[src/rtl/scaler_ctrl_if.sv]
// Command, engine-stream and framebuffer signals of the scaler sequencer.
// Master drives commands and engine outputs; slave is the sequencer itself.
interface scaler_ctrl_if #(
    parameter int NUM_ENGINES = 4
);
    logic                        cmd_valid;
    logic                        cmd_ready;
    logic [2:0]                  cmd_op;
    logic                        cmd_abort;
    logic [NUM_ENGINES-1:0]      eng_rst_n;
    logic [NUM_ENGINES-1:0]      eng_done;
    logic [17*NUM_ENGINES-1:0]   eng_w_addr;
    logic [8*NUM_ENGINES-1:0]    eng_pixel;
    logic                        mem_we;
    logic [16:0]                 mem_w_addr;
    logic [7:0]                  mem_pixel;
    logic                        busy;
    logic                        done;
    logic                        error;
    logic [1:0]                  err_code;
    logic [2:0]                  active_op;
    logic [31:0]                 last_cycles;

    modport slave (
        input  cmd_valid, cmd_op, cmd_abort, eng_done, eng_w_addr, eng_pixel,
        output cmd_ready, eng_rst_n, mem_we, mem_w_addr, mem_pixel,
               busy, done, error, err_code, active_op, last_cycles
    );

    modport master (
        output cmd_valid, cmd_op, cmd_abort, eng_done, eng_w_addr, eng_pixel,
        input  cmd_ready, eng_rst_n, mem_we, mem_w_addr, mem_pixel,
               busy, done, error, err_code, active_op, last_cycles
    );
endinterface

[src/rtl/scaler_ctrl.sv]
// Sequencer for scaling engines: reset-pulse selected engine, run it, mux its writes, report done/timeout/abort.
// Latency: accept at edge T, START cycle after T, engine released one edge later; NOP gives DONE the cycle after T.
// Backpressure: cmd_ready only in IDLE, commands while busy are dropped. SCALER_CTRL_PERF_EN adds a RUN-cycle counter.
module scaler_ctrl #(
    parameter int NUM_ENGINES    = 4,
    parameter int TIMEOUT_CYCLES = 100000,
    parameter int TO_W           = 17
) (
    input  logic         i_clk,
    input  logic         i_rst_n,
    scaler_ctrl_if.slave io_bus
);
    localparam int SEL_W = (NUM_ENGINES > 1) ? $clog2(NUM_ENGINES) : 1;

    typedef enum logic [1:0] {S_IDLE, S_START, S_RUN, S_FIN} state_t;

    state_t                 r_state;
    logic [SEL_W-1:0]       r_sel;
    logic [TO_W-1:0]        r_wdog;
    logic [NUM_ENGINES-1:0] r_eng_rst_n;
    logic                   r_mem_we;
    logic                   r_busy;
    logic                   r_done;
    logic                   r_error;
    logic [1:0]             r_err_code;
    logic [2:0]             r_active_op;

    logic                   w_op_legal;
    logic                   w_sel_done;
    logic [16:0]            w_addr;
    logic [7:0]             w_pixel;

    assign w_op_legal = (io_bus.cmd_op != 3'd0) && (int'(io_bus.cmd_op) <= NUM_ENGINES);
    assign w_sel_done = io_bus.eng_done[r_sel];

    always_ff @(posedge i_clk or negedge i_rst_n) begin
        if (!i_rst_n) begin
            r_state     <= S_IDLE;
            r_sel       <= '0;
            r_wdog      <= '0;
            r_eng_rst_n <= '0;
            r_mem_we    <= 1'b0;
            r_busy      <= 1'b0;
            r_done      <= 1'b0;
            r_error     <= 1'b0;
            r_err_code  <= 2'd0;
            r_active_op <= 3'd0;
        end else begin
            r_done <= 1'b0;
            if (r_state != S_IDLE && io_bus.cmd_abort) begin
                r_state     <= S_IDLE;
                r_eng_rst_n <= '0;
                r_mem_we    <= 1'b0;
                r_busy      <= 1'b0;
                r_error     <= 1'b1;
                r_err_code  <= 2'd3;
            end else begin
                case (r_state)
                    S_IDLE: begin
                        if (io_bus.cmd_valid) begin
                            r_active_op <= io_bus.cmd_op;
                            r_error     <= 1'b0;
                            r_err_code  <= 2'd0;
                            if (io_bus.cmd_op == 3'd0) begin
                                r_state <= S_FIN;
                                r_busy  <= 1'b1;
                                r_done  <= 1'b1;
                            end else if (w_op_legal) begin
                                r_state <= S_START;
                                r_busy  <= 1'b1;
                                r_sel   <= SEL_W'(io_bus.cmd_op - 3'd1);
                            end else begin
                                r_error    <= 1'b1;
                                r_err_code <= 2'd1;
                            end
                        end
                    end
                    S_START: begin
                        r_state     <= S_RUN;
                        r_wdog      <= '0;
                        r_eng_rst_n <= NUM_ENGINES'(1) << r_sel;
                        r_mem_we    <= 1'b1;
                    end
                    S_RUN: begin
                        if (w_sel_done) begin
                            r_state     <= S_FIN;
                            r_done      <= 1'b1;
                            r_eng_rst_n <= '0;
                            r_mem_we    <= 1'b0;
                        end else if (r_wdog == TO_W'(TIMEOUT_CYCLES - 1)) begin
                            r_state     <= S_IDLE;
                            r_eng_rst_n <= '0;
                            r_mem_we    <= 1'b0;
                            r_busy      <= 1'b0;
                            r_error     <= 1'b1;
                            r_err_code  <= 2'd2;
                        end else begin
                            r_wdog <= r_wdog + 1'b1;
                        end
                    end
                    S_FIN: begin
                        r_state <= S_IDLE;
                        r_busy  <= 1'b0;
                    end
                    default: r_state <= S_IDLE;
                endcase
            end
        end
    end

`ifdef SCALER_CTRL_PERF_EN
    logic [31:0] r_perf;
    logic [31:0] r_last;

    always_ff @(posedge i_clk or negedge i_rst_n) begin
        if (!i_rst_n) begin
            r_perf <= '0;
            r_last <= '0;
        end else begin
            case (r_state)
                S_IDLE: begin
                    r_perf <= '0;
                    if (io_bus.cmd_valid && io_bus.cmd_op == 3'd0)
                        r_last <= '0;
                end
                S_START: r_perf <= '0;
                S_RUN: begin
                    // The completing cycle itself is a RUN cycle, hence the +1 on load.
                    if (!io_bus.cmd_abort && w_sel_done)
                        r_last <= (r_perf == '1) ? '1 : r_perf + 32'd1;
                    else if (r_perf != '1)
                        r_perf <= r_perf + 32'd1;
                end
                default: ;
            endcase
        end
    end

    assign io_bus.last_cycles = r_last;
`else
    assign io_bus.last_cycles = '0;
`endif

    always_comb begin
        w_addr  = '0;
        w_pixel = '0;
        if (r_state == S_RUN) begin
            for (int i = 0; i < NUM_ENGINES; i++) begin
                if (r_sel == SEL_W'(i)) begin
                    w_addr  = io_bus.eng_w_addr[17*i +: 17];
                    w_pixel = io_bus.eng_pixel[8*i +: 8];
                end
            end
        end
    end

    assign io_bus.cmd_ready  = (r_state == S_IDLE);
    assign io_bus.eng_rst_n  = r_eng_rst_n;
    assign io_bus.mem_we     = r_mem_we;
    assign io_bus.mem_w_addr = w_addr;
    assign io_bus.mem_pixel  = w_pixel;
    assign io_bus.busy       = r_busy;
    // An abort landing in FIN suppresses the already-registered completion pulse.
    assign io_bus.done       = r_done & ~io_bus.cmd_abort;
    assign io_bus.error      = r_error;
    assign io_bus.err_code   = r_err_code;
    assign io_bus.active_op  = r_active_op;
endmodule

[src/flat_wrapper.sv]
// flat-port wrapper written by rule: the top's interface ports become plain ports
module scaler_ctrl_flat 
#(
    parameter int NUM_ENGINES    = 4,
    parameter int TIMEOUT_CYCLES = 100000,
    parameter int TO_W           = 17
)
  (i_clk, i_rst_n, io_bus_cmd_valid, io_bus_cmd_op, io_bus_cmd_abort, io_bus_eng_done, io_bus_eng_w_addr, io_bus_eng_pixel, io_bus_cmd_ready, io_bus_eng_rst_n, io_bus_mem_we, io_bus_mem_w_addr, io_bus_mem_pixel, io_bus_busy, io_bus_done, io_bus_error, io_bus_err_code, io_bus_active_op, io_bus_last_cycles);
  scaler_ctrl_if #(.NUM_ENGINES(NUM_ENGINES)) io_bus_i ();
  input  logic i_clk;
  input  logic i_rst_n;
  input wire logic [$bits(io_bus_i.cmd_valid)-1:0] io_bus_cmd_valid;
  input wire logic [$bits(io_bus_i.cmd_op)-1:0] io_bus_cmd_op;
  input wire logic [$bits(io_bus_i.cmd_abort)-1:0] io_bus_cmd_abort;
  input wire logic [$bits(io_bus_i.eng_done)-1:0] io_bus_eng_done;
  input wire logic [$bits(io_bus_i.eng_w_addr)-1:0] io_bus_eng_w_addr;
  input wire logic [$bits(io_bus_i.eng_pixel)-1:0] io_bus_eng_pixel;
  output wire logic [$bits(io_bus_i.cmd_ready)-1:0] io_bus_cmd_ready;
  output wire logic [$bits(io_bus_i.eng_rst_n)-1:0] io_bus_eng_rst_n;
  output wire logic [$bits(io_bus_i.mem_we)-1:0] io_bus_mem_we;
  output wire logic [$bits(io_bus_i.mem_w_addr)-1:0] io_bus_mem_w_addr;
  output wire logic [$bits(io_bus_i.mem_pixel)-1:0] io_bus_mem_pixel;
  output wire logic [$bits(io_bus_i.busy)-1:0] io_bus_busy;
  output wire logic [$bits(io_bus_i.done)-1:0] io_bus_done;
  output wire logic [$bits(io_bus_i.error)-1:0] io_bus_error;
  output wire logic [$bits(io_bus_i.err_code)-1:0] io_bus_err_code;
  output wire logic [$bits(io_bus_i.active_op)-1:0] io_bus_active_op;
  output wire logic [$bits(io_bus_i.last_cycles)-1:0] io_bus_last_cycles;
  assign io_bus_i.cmd_valid = io_bus_cmd_valid;
  assign io_bus_i.cmd_op = io_bus_cmd_op;
  assign io_bus_i.cmd_abort = io_bus_cmd_abort;
  assign io_bus_i.eng_done = io_bus_eng_done;
  assign io_bus_i.eng_w_addr = io_bus_eng_w_addr;
  assign io_bus_i.eng_pixel = io_bus_eng_pixel;
  assign io_bus_cmd_ready = io_bus_i.cmd_ready;
  assign io_bus_eng_rst_n = io_bus_i.eng_rst_n;
  assign io_bus_mem_we = io_bus_i.mem_we;
  assign io_bus_mem_w_addr = io_bus_i.mem_w_addr;
  assign io_bus_mem_pixel = io_bus_i.mem_pixel;
  assign io_bus_busy = io_bus_i.busy;
  assign io_bus_done = io_bus_i.done;
  assign io_bus_error = io_bus_i.error;
  assign io_bus_err_code = io_bus_i.err_code;
  assign io_bus_active_op = io_bus_i.active_op;
  assign io_bus_last_cycles = io_bus_i.last_cycles;
  scaler_ctrl #(.NUM_ENGINES(NUM_ENGINES), .TIMEOUT_CYCLES(TIMEOUT_CYCLES), .TO_W(TO_W)) u_core (.i_clk(i_clk), .i_rst_n(i_rst_n), .io_bus(io_bus_i));
endmodule
[config.mk]
export PLATFORM = asap7
export DESIGN_NAME = scaler_ctrl_flat
export DESIGN_NICKNAME = d
export VERILOG_FILES = /design/src/rtl/scaler_ctrl_if.sv /design/src/rtl/scaler_ctrl.sv /design/src/flat_wrapper.sv
export SDC_FILE = /design/constraint.sdc
export NUM_CORES = 1
export LEC_CHECK = 0
export BUFFER_PORTS_ARGS = -buffer_cell BUFx4_ASAP7_75t_R
export CORE_UTILIZATION = 35
export CORNER = BC
export DETAILED_ROUTE_END_ITERATION = 12
export PLACE_DENSITY = 0.64
export SKIP_LAST_GASP = 1
export SLEW_MARGIN = 0
export SYNTH_ARGS = -nofsm -noshare
export SYNTH_HDL_FRONTEND = slang
export SYNTH_SLANG_ARGS = --single-unit
[constraint.sdc]
# times in ps, capacitances in fF
create_clock -name i_clk -period 250 [get_ports i_clk]
set_clock_uncertainty 10 [all_clocks]
set_input_delay 12.5 -clock i_clk [delete_from_list [all_inputs] [get_ports i_clk]]
set_output_delay 12.5 -clock i_clk [all_outputs]
set_load 10 [all_outputs]
==> flow_summary.rst, run 1 <==
.. list-table::
   :header-rows: 1

   * - Metric
     - Value
   * - Share of post-route cells with drive strength above 1
     - 0.548
   * - M4 wire length
     - 142 um
   * - Drt pass-1 iters
     - 3
   * - Share of the cycle needed by the critical path after routing
     - 0.988
   * - Worst-path clk slew
     - 17 ps
   * - Critical path launch point
     - u_core.r_sel[1]
   * - Total length of routed M3 wires
     - 642 um
   * - Area fraction in compound gates after synthesis
     - 0.314
   * - Port buffer count
     - 149
   * - Worst voltage drop across the vdd grid
     - 6530 uV
   * - Max-capacitance violation count
     - 0
   * - Standard-cell row count
     - 43
   * - Worst Setup Start Kind
     - flip-flop
   * - Y dimension of the die
     - 13.7 um
   * - Post-synthesis sequential element count
     - 34
   * - Final HPWL DP
     - 1040 um
   * - Req. time, crit path
     - 228 ps
   * - Sequential cell fraction of total power
     - 0.119
   * - RSZ-0062 raised after global routing
     - true
   * - M2 wire length
     - 543 um
   * - Mapped Avg Cell Area
     - 0.115 um2
   * - Number of warnings reported in the yosys synthesis log
     - 1
   * - Portion of total power attributed to combinational logic
     - 0.802
   * - Worst max-slew margin expressed relative to the limit
     - 0.628
   * - Result of the run
     - completed
   * - Clock insertion delay at the later pin of the skew report
     - 42 ps
   * - Final-stage net count
     - 734
   * - Number of antenna diodes
     - 0
   * - DIE AREA
     - 189 um2
   * - Maximum number of pins on one net before global-route repair
     - 35
   * - Simple-Gate Fraction of Synth Area
     - 0.282
   * - Seq/Total Area, Yosys
     - 0.267
   * - Initial Utilization
     - 0.356
   * - Measured slew at the worst slew-check pin
     - 119 ps
   * - Routability congestion estimate from global placement
     - 0.586
   * - Arr. time, crit path
     - 225 ps
   * - Maximum buffer depth of the clock tree
     - 2
   * - Pins over their slew limit
     - 0
   * - CTS root buf
     - BUFx4
   * - Leak
     - 0.0441 uW
   * - Most frequent cells in the layout
     - BUFx4 (147), AO21x1 (63), AND2x2 (56)
   * - XOR/XNOR Fraction of Synth Area
     - 0.00665
   * - Leading cell type in the layout, fill and taps excluded
     - BUFx4
   * - Pwr dens
     - 31000 nW/um2
   * - Wire length of the first global-routing pass
     - 2190 um
   * - Sink Count
     - 34
   * - Least setup slack across all paths after layout
     - 2.98 ps
   * - Critical R2R Launch
     - u_core.r_sel[1]
   * - Maximum fanout encountered on the critical timing path
     - 26
   * - Drt total wl
     - 1400 um
   * - Number of ports placed on the die boundary
     - 182
   * - Pre-CTS setup slack
     - 17.7 ps
   * - Via count
     - 4559
   * - Die X
     - 13.7 um
   * - Remaining global-route overflow
     - 0
   * - Average wire per standard cell
     - 1.97 um
   * - Sw Share
     - 0.485
   * - Layout overhead on the synthesized area
     - 44.0%
   * - Internal power
     - 1110 uW
   * - Adder and majority cell fraction of the synthesized area
     - 0
   * - CTS tree
     - built
   * - Synthesized instance count
     - 421
   * - Placeable core region
     - 135 um2
   * - H-tree lvl count
     - 2
   * - Total power
     - 2150 uW
   * - Crit Path Class
     - reg -> out
   * - Number of CTS-inserted buffers
     - 5
   * - Post-detailed-route via-to-cell ratio
     - 6.42
   * - Post-Route Utilization
     - 0.513
   * - Via count of the first global-routing pass
     - 4156
   * - Iteration-0 DRC Markers
     - 60
   * - Switching component of the power
     - 1040 uW
   * - Largest family of logic cells by synthesized area
     - compound AO/OA/AOI/OAI gates
   * - Top achievable clock speed
     - 4050 MHz
   * - Synth cell types
     - 32
   * - Worst min-delay path category
     - in -> async
   * - Post-synthesis instance area
     - 48.2 um2
   * - Number of nets still failing antenna checks after routing
     - 0
   * - Final count of hold timing violations
     - 0
   * - Share of total power in the clock network
     - 0.079
   * - All-Layer GR Usage
     - 0.0894
   * - Setup-failing EPs final
     - 0
   * - Kind of end point of the critical path
     - primary output
   * - Clock period minus worst slack
     - 247 ps
   * - Post-detailed-route DRC marker count
     - 0
## power by group through the flow
stage	clock network (uW)	logic [uW]	registers, uW
after floorplan	0	1340	252
after global placement	0	1610	264
after detailed placement	0	1610	265
after CTS	172	1700	259
after global routing	177	1780	259
final	170	1730	256
## per-stage QoR
stage | TNS [ps] | area (um2) | hold slack, ps | cells
after global placement | 0 | 66.0 | 15.2 | 680
after detailed placement | 0 | 66.0 | 15.8 | 680
after floorplan | 0 | 51.0 | -14.4 | 485
final | 0 | 69.5 | 1.79 | 710
after CTS | 0 | 69.0 | 0.502 | 708
after global routing | -25.4 | 69.5 | 1.52 | 710
## cell families after synthesis
kind of cell	Yosys count
flops	34
simple gates	148
buf+inv	94
compound gates	141
xor+xnor	2
other cells	2
## per-layer routing
layer,track usage,vias up,share of wire
M5,0.0304,0,0.052
M7,0,-,0
M2,0.208,2366,0.39
M4,0.0262,95,0.10
M6,0,0,0
M3,0.172,353,0.46
M1,-,1745,-
## Yosys cell counts
cell type,count,share of area
AO21x1,63,0.11
BUFx2,59,0.089
AND2x2,56,0.10
OA211x2,37,0.089
DFFASRHQNx1,34,0.27
OR2x2,32,0.058
INVx1,31,0.028
NAND2x1,18,0.033
OAI22x1,16,0.048
AND3x1,13,0.024
OAI21x1,12,0.029
OR3x1,10,0.018
NOR2x1,6,0.011
OA21x2,4,0.0085
OR4x1,4,0.0085
AOI21x1,3,0.0073
BUFx6f,3,0.0091
AND4x2,2,0.0048
AO22x1,2,0.0054
AOI22x1,2,0.0060
OR2x4,2,0.0048
XNOR2x2,2,0.0066
AND3x4,1,0.0042
AO32x1,1,0.0024
BUFx4f,1,0.0024
NAND2x2,1,0.0030
NAND3x1,1,0.0033
NOR3x2,1,0.0060
OA22x2,1,0.0030
OR5x1,1,0.0024
TIEHIx1,1,0.00091
TIELOx1,1,0.00091
## path summary, 6_finish.rpt
kind	to	slack [ps]	cells past startpoint
max in group asynchronous	u_core.r_wdog[13]	197	3
max	io_bus_mem_pixel[1]	3	6
max reg2reg	u_core.r_wdog[14]	10	8
min in group i_clk	u_core.io_bus.active_op[0]	3	4
min reg2reg	u_core.io_bus.busy	29	1
min	u_core.r_wdog[16]	2	3
## cell type report
class,count,area (um2)
Fill cell,709,66.0
Multi-Input combinational cell,291,29.1
Timing Repair Buffer,194,19.7
Sequential cell,34,12.9
Tie cell,66,2.89
Tap cell,86,2.51
Inverter,31,1.39
Clock buffer,7,0.919
Clock inverter,1,0.0875
## timing repair
action                                  in CTS  in global routing
pin swaps                                    0                  5
gates cloned                                 4                  0
hold buffers                                13                  0
endpoints found under the setup margin      25                 25
hold endpoints to repair                    50                  0
setup buffers                                3                  2
resized for setup                           13                 11
## critical path, cell delays in order (launching register included)
cell and delay, ps:
DFFASRHQNx1 43, BUFx6f 17, INVx3 10, BUFx4 32, AO21x1 23, OA211x2 22
BUFx4 26
## state kept, by name, summed over array words and instances, names as in the netlist
register,count
u_core.r_wdog,17
u_core.io_bus.eng_rst_n,4
u_core.io_bus.active_op,3
u_core.io_bus.err_code,2
u_core.r_sel,2
u_core.r_state,2
u_core.io_bus.busy,1
u_core.io_bus.error,1
u_core.io_bus.mem_we,1
u_core.r_done,1
(Power assumes the default switching activity.)
==> run 2: changes to the inputs <==
- ABC_AREA: default -> 1
==> run 2 against run 1 <==
  * Count of clock-buffer cells in the layout is 2 lower
  * Hold slack improved by 0.46 ps
  * Wire length fell by 10%
  * Die area is 0.26% lower
  * Final area shrank 3.5%
  * Final cell count decreased by 5.5%
  * Via count is 8.4% lower
  * Critical path type unchanged
  * Highest routed layer unchanged
==> flow_summary.rst, run 2 <==
.. list-table::
   :header-rows: 1

   * - Metric
     - Value
   * - Via count
     - 4178 (-8.4%)
   * - Placed Instances
     - 649 (-4.6%)
   * - Result of the run
     - completed
   * - M2 wire length
     - 523 um (-3.7%)
   * - Req. time, crit path
     - 228 ps (about the same)
   * - Worst min-delay path category
     - in -> async
   * - Area share of the leading cell type in the synthesized netlist
     - 0.268 (+0.000810)
   * - Mapped Avg Cell Area
     - 0.121 um2 (+6.0%)
   * - Sequential cell fraction of total power
     - 0.157 (+0.038)
   * - Top reg by flops
     - u_core.r_wdog
   * - Measured slew at the worst slew-check pin
     - 118 ps (-1.43 ps)
   * - Arr. time, crit path
     - 221 ps (-4 ps)
   * - Pins over their slew limit
     - 0 (unchanged)
   * - DIE AREA
     - 188 um2 (-0.26%)
   * - Post-synthesis sequential element count
     - 34 (unchanged)
   * - Die X
     - 13.7 um (-0.13%)
   * - Seq/Total Area, Yosys
     - 0.268 (+0.000810)
   * - Async S/R FF share, synth
     - 1.00 (unchanged)
   * - CTS root buf
     - BUFx4
   * - Top cell type by total area after synthesis
     - DFFASRHQNx1
   * - Final count of hold timing violations
     - 0 (unchanged)
   * - Share of the cycle needed by the critical path after routing
     - 0.973 (-0.0153)
   * - Standard-cell row count
     - 43 (unchanged)
   * - Terminus of the critical flop-to-flop path
     - u_core.r_wdog[0]
   * - Leak
     - 0.0363 uW (-18%)
   * - Average wire per standard cell
     - 1.87 um (-5.2%)
   * - Setup-failing EPs final
     - 0 (unchanged)
   * - Port buffer count
     - 149 (unchanged)
   * - Share of post-route cells with drive strength above 1
     - 0.400 (-0.148)
   * - Worst-path clk slew
     - 18 ps (about the same)
   * - Most common library cells after synthesis
     - AO22x1 (50), INVx1 (48), BUFx2 (45)
   * - Clock insertion delay at the later pin of the skew report
     - 42 ps (about the same)
   * - Leading cell type in the layout, fill and taps excluded
     - BUFx4
   * - Internal power
     - 769 uW (-31%)
   * - RSZ-0062 raised after global routing
     - false
   * - Max-capacitance violation count
     - 0 (unchanged)
   * - Portion of total power attributed to combinational logic
     - 0.763 (-0.039)
   * - Sink Count
     - 34 (unchanged)
   * - Critical path launch point
     - u_core.r_state[0]
   * - Via count of the first global-routing pass
     - 3863 (-7.1%)
   * - Sw Share
     - 0.546 (+0.0611)
   * - Most instantiated library cell after synthesis
     - AO22x1
   * - Drt total wl
     - 1260 um (-10%)
   * - Post-detailed-route via-to-cell ratio
     - 6.23 (-3.0%)
   * - Number of warnings reported in the yosys synthesis log
     - 1 (unchanged)
   * - Worst Setup Start Kind
     - flip-flop
   * - Maximum number of pins on one net before global-route repair
     - 35 (unchanged)
   * - CTS tree
     - built
   * - Pwr dens
     - 25300 nW/um2 (-18%)
   * - Flip-flop count of the largest register, all copies and words added
     - 17 (unchanged)
   * - Routability congestion estimate from global placement
     - 0.584 (-0.38%)
   * - Maximum buffer depth of the clock tree
     - 2 (unchanged)
   * - M4 wire length
     - 131 um (-7.7%)
   * - Fin Setup TNS
     - 0 ps (unchanged)
   * - Synth cell types
     - 29 (-9.4%)
   * - Wire length of the first global-routing pass
     - 1990 um (-9.5%)
   * - Top_reg_cell synth
     - DFFASRHQNx1
   * - Worst voltage drop across the vdd grid
     - 9530 uV (+46%)
   * - Total length of routed M3 wires
     - 538 um (-16%)
   * - Crit Path Class
     - reg -> out
   * - Maximum fanout encountered on the critical timing path
     - 26 (unchanged)
   * - All-Layer GR Usage
     - 0.0807 (-0.00866)
   * - Synthesized instance count
     - 396 (-5.9%)
   * - Remaining global-route overflow
     - 0 (unchanged)
   * - Switching component of the power
     - 925 uW (-11%)
   * - Number of nets still failing antenna checks after routing
     - 0 (unchanged)
   * - Top achievable clock speed
     - 4110 MHz (+1.6%)
   * - Number of CTS-inserted buffers
     - 5 (unchanged)
   * - Initial Utilization
     - 0.355 (-0.00108)
   * - Post-Route Utilization
     - 0.495 (-0.0178)
   * - Critical R2R Launch
     - u_core.r_sel[0]
   * - Reg2Reg Setup Slack
     - 23 ps (+13 ps)
   * - Depth of the worst register-to-register path
     - 9 (+1)
   * - Layout overhead on the synthesized area
     - 39.4%
   * - H-tree lvl count
     - 2 (unchanged)
   * - Drt pass-1 iters
     - 3 (unchanged)
   * - Placeable core region
     - 135 um2 (unchanged)
   * - Iteration-0 DRC Markers
     - 62 (+3.3%)
   * - Most frequent cells in the layout
     - BUFx4 (154), AO22x1 (50), INVx1 (48)
   * - Post-synthesis instance area
     - 48.1 um2 (-0.30%)
   * - Kind of end point of the critical path
     - primary output
   * - Clock period minus worst slack
     - 243 ps (-3.82 ps)
   * - Final HPWL DP
     - 1020 um (-1.8%)
   * - Largest cells by area after synthesis
     - DFFASRHQNx1 (27%), AO22x1 (14%), OAI21x1 (9.0%)
   * - Final-stage net count
     - 695 (-5.3%)
   * - Post-detailed-route DRC marker count
     - 0 (unchanged)
   * - Worst max-slew margin expressed relative to the limit
     - 0.633 (+0.00447)
   * - Final cell count without fillers
     - 671 (-5.5%)
   * - Number of ports placed on the die boundary
     - 182 (unchanged)
   * - Y dimension of the die
     - 13.7 um (-0.13%)
   * - Share of total power in the clock network
     - 0.080 (about the same)
   * - Number of antenna diodes
     - 0 (unchanged)
## run 2: worst max-delay path: stages (launching register included)
cell,delay [ps]
DFFASRHQNx1,50
INVx3,12
NOR2x2,21
BUFx3,33
OA21x2,24
BUFx4,25
## run 2: kinds of logic after synthesis
family,share of synthesized area
AOI/OAI and AO/OA,0.333
and+or+nand+nor,0.235
buffers and inverters,0.139
DFF,0.268
xor gates and xnor gates,0.0233
other,0.00182
## run 2: power groups by stage
stage               Clock [uW]  Combinational (uW)  Sequential (uW)
floorplan                    0                1040              264
global placement             0                1250              280
detailed placement           0                1260              282
CTS                        139                1290              269
global route               145                1340              269
finish                     136                1290              265
## run 2: worst max path at each step
stage | endpoint
finish | io_bus_mem_pixel[7]
global route | io_bus_mem_pixel[7]
CTS | io_bus_mem_w_addr[11]
detailed placement | u_core.r_wdog[0]
global placement | u_core.r_wdog[0]
floorplan | u_core.r_wdog[10]
## run 2: layout make-up
cell class | instances | area (um2)
fillers | 749 | 68.4
multi-input cells | 256 | 28.5
repair buffers | 169 | 17.1
flip-flops and latches | 34 | 12.9
tie cells | 66 | 2.89
well taps | 86 | 2.51
inverters | 52 | 2.41
clock buffers | 5 | 0.510
clock inverters | 3 | 0.248
## run 2: metrics by stage
step / worst slack, ps / hold WS (ps) / total power, uW / cell area [um2]
6_report: 6.80 / 2.24 / 1690 / 67.1
3_3_place_gp: 29.3 / 15.3 / 1530 / 65.0
2_1_floorplan: 47.8 / -14.4 / 1300 / 50.9
4_1_cts: 0.353 / 1.49 / 1700 / 66.9
3_5_place_dp: 24.7 / 15.3 / 1540 / 65.0
5_1_grt: 0.909 / 1.35 / 1760 / 67.1
## run 2: repair_timing
| action | in CTS | in global routing |
|---|---|---|
| endpoints found under the hold margin | 44 | 0 |
| hold buffers | 10 | 0 |
| gates resized for setup | 2 | 1 |
| setup buffers | 3 | 1 |
| setup endpoints to repair | 25 | 25 |
## run 2: layer usage
layer,up-vias,track usage,part of all wire
M4,75,0.0277,0.10
M6,0,0,0
M7,-,0,0
M2,2178,0.198,0.42
M1,1607,-,-
M3,318,0.146,0.43
M5,0,0.0248,0.049
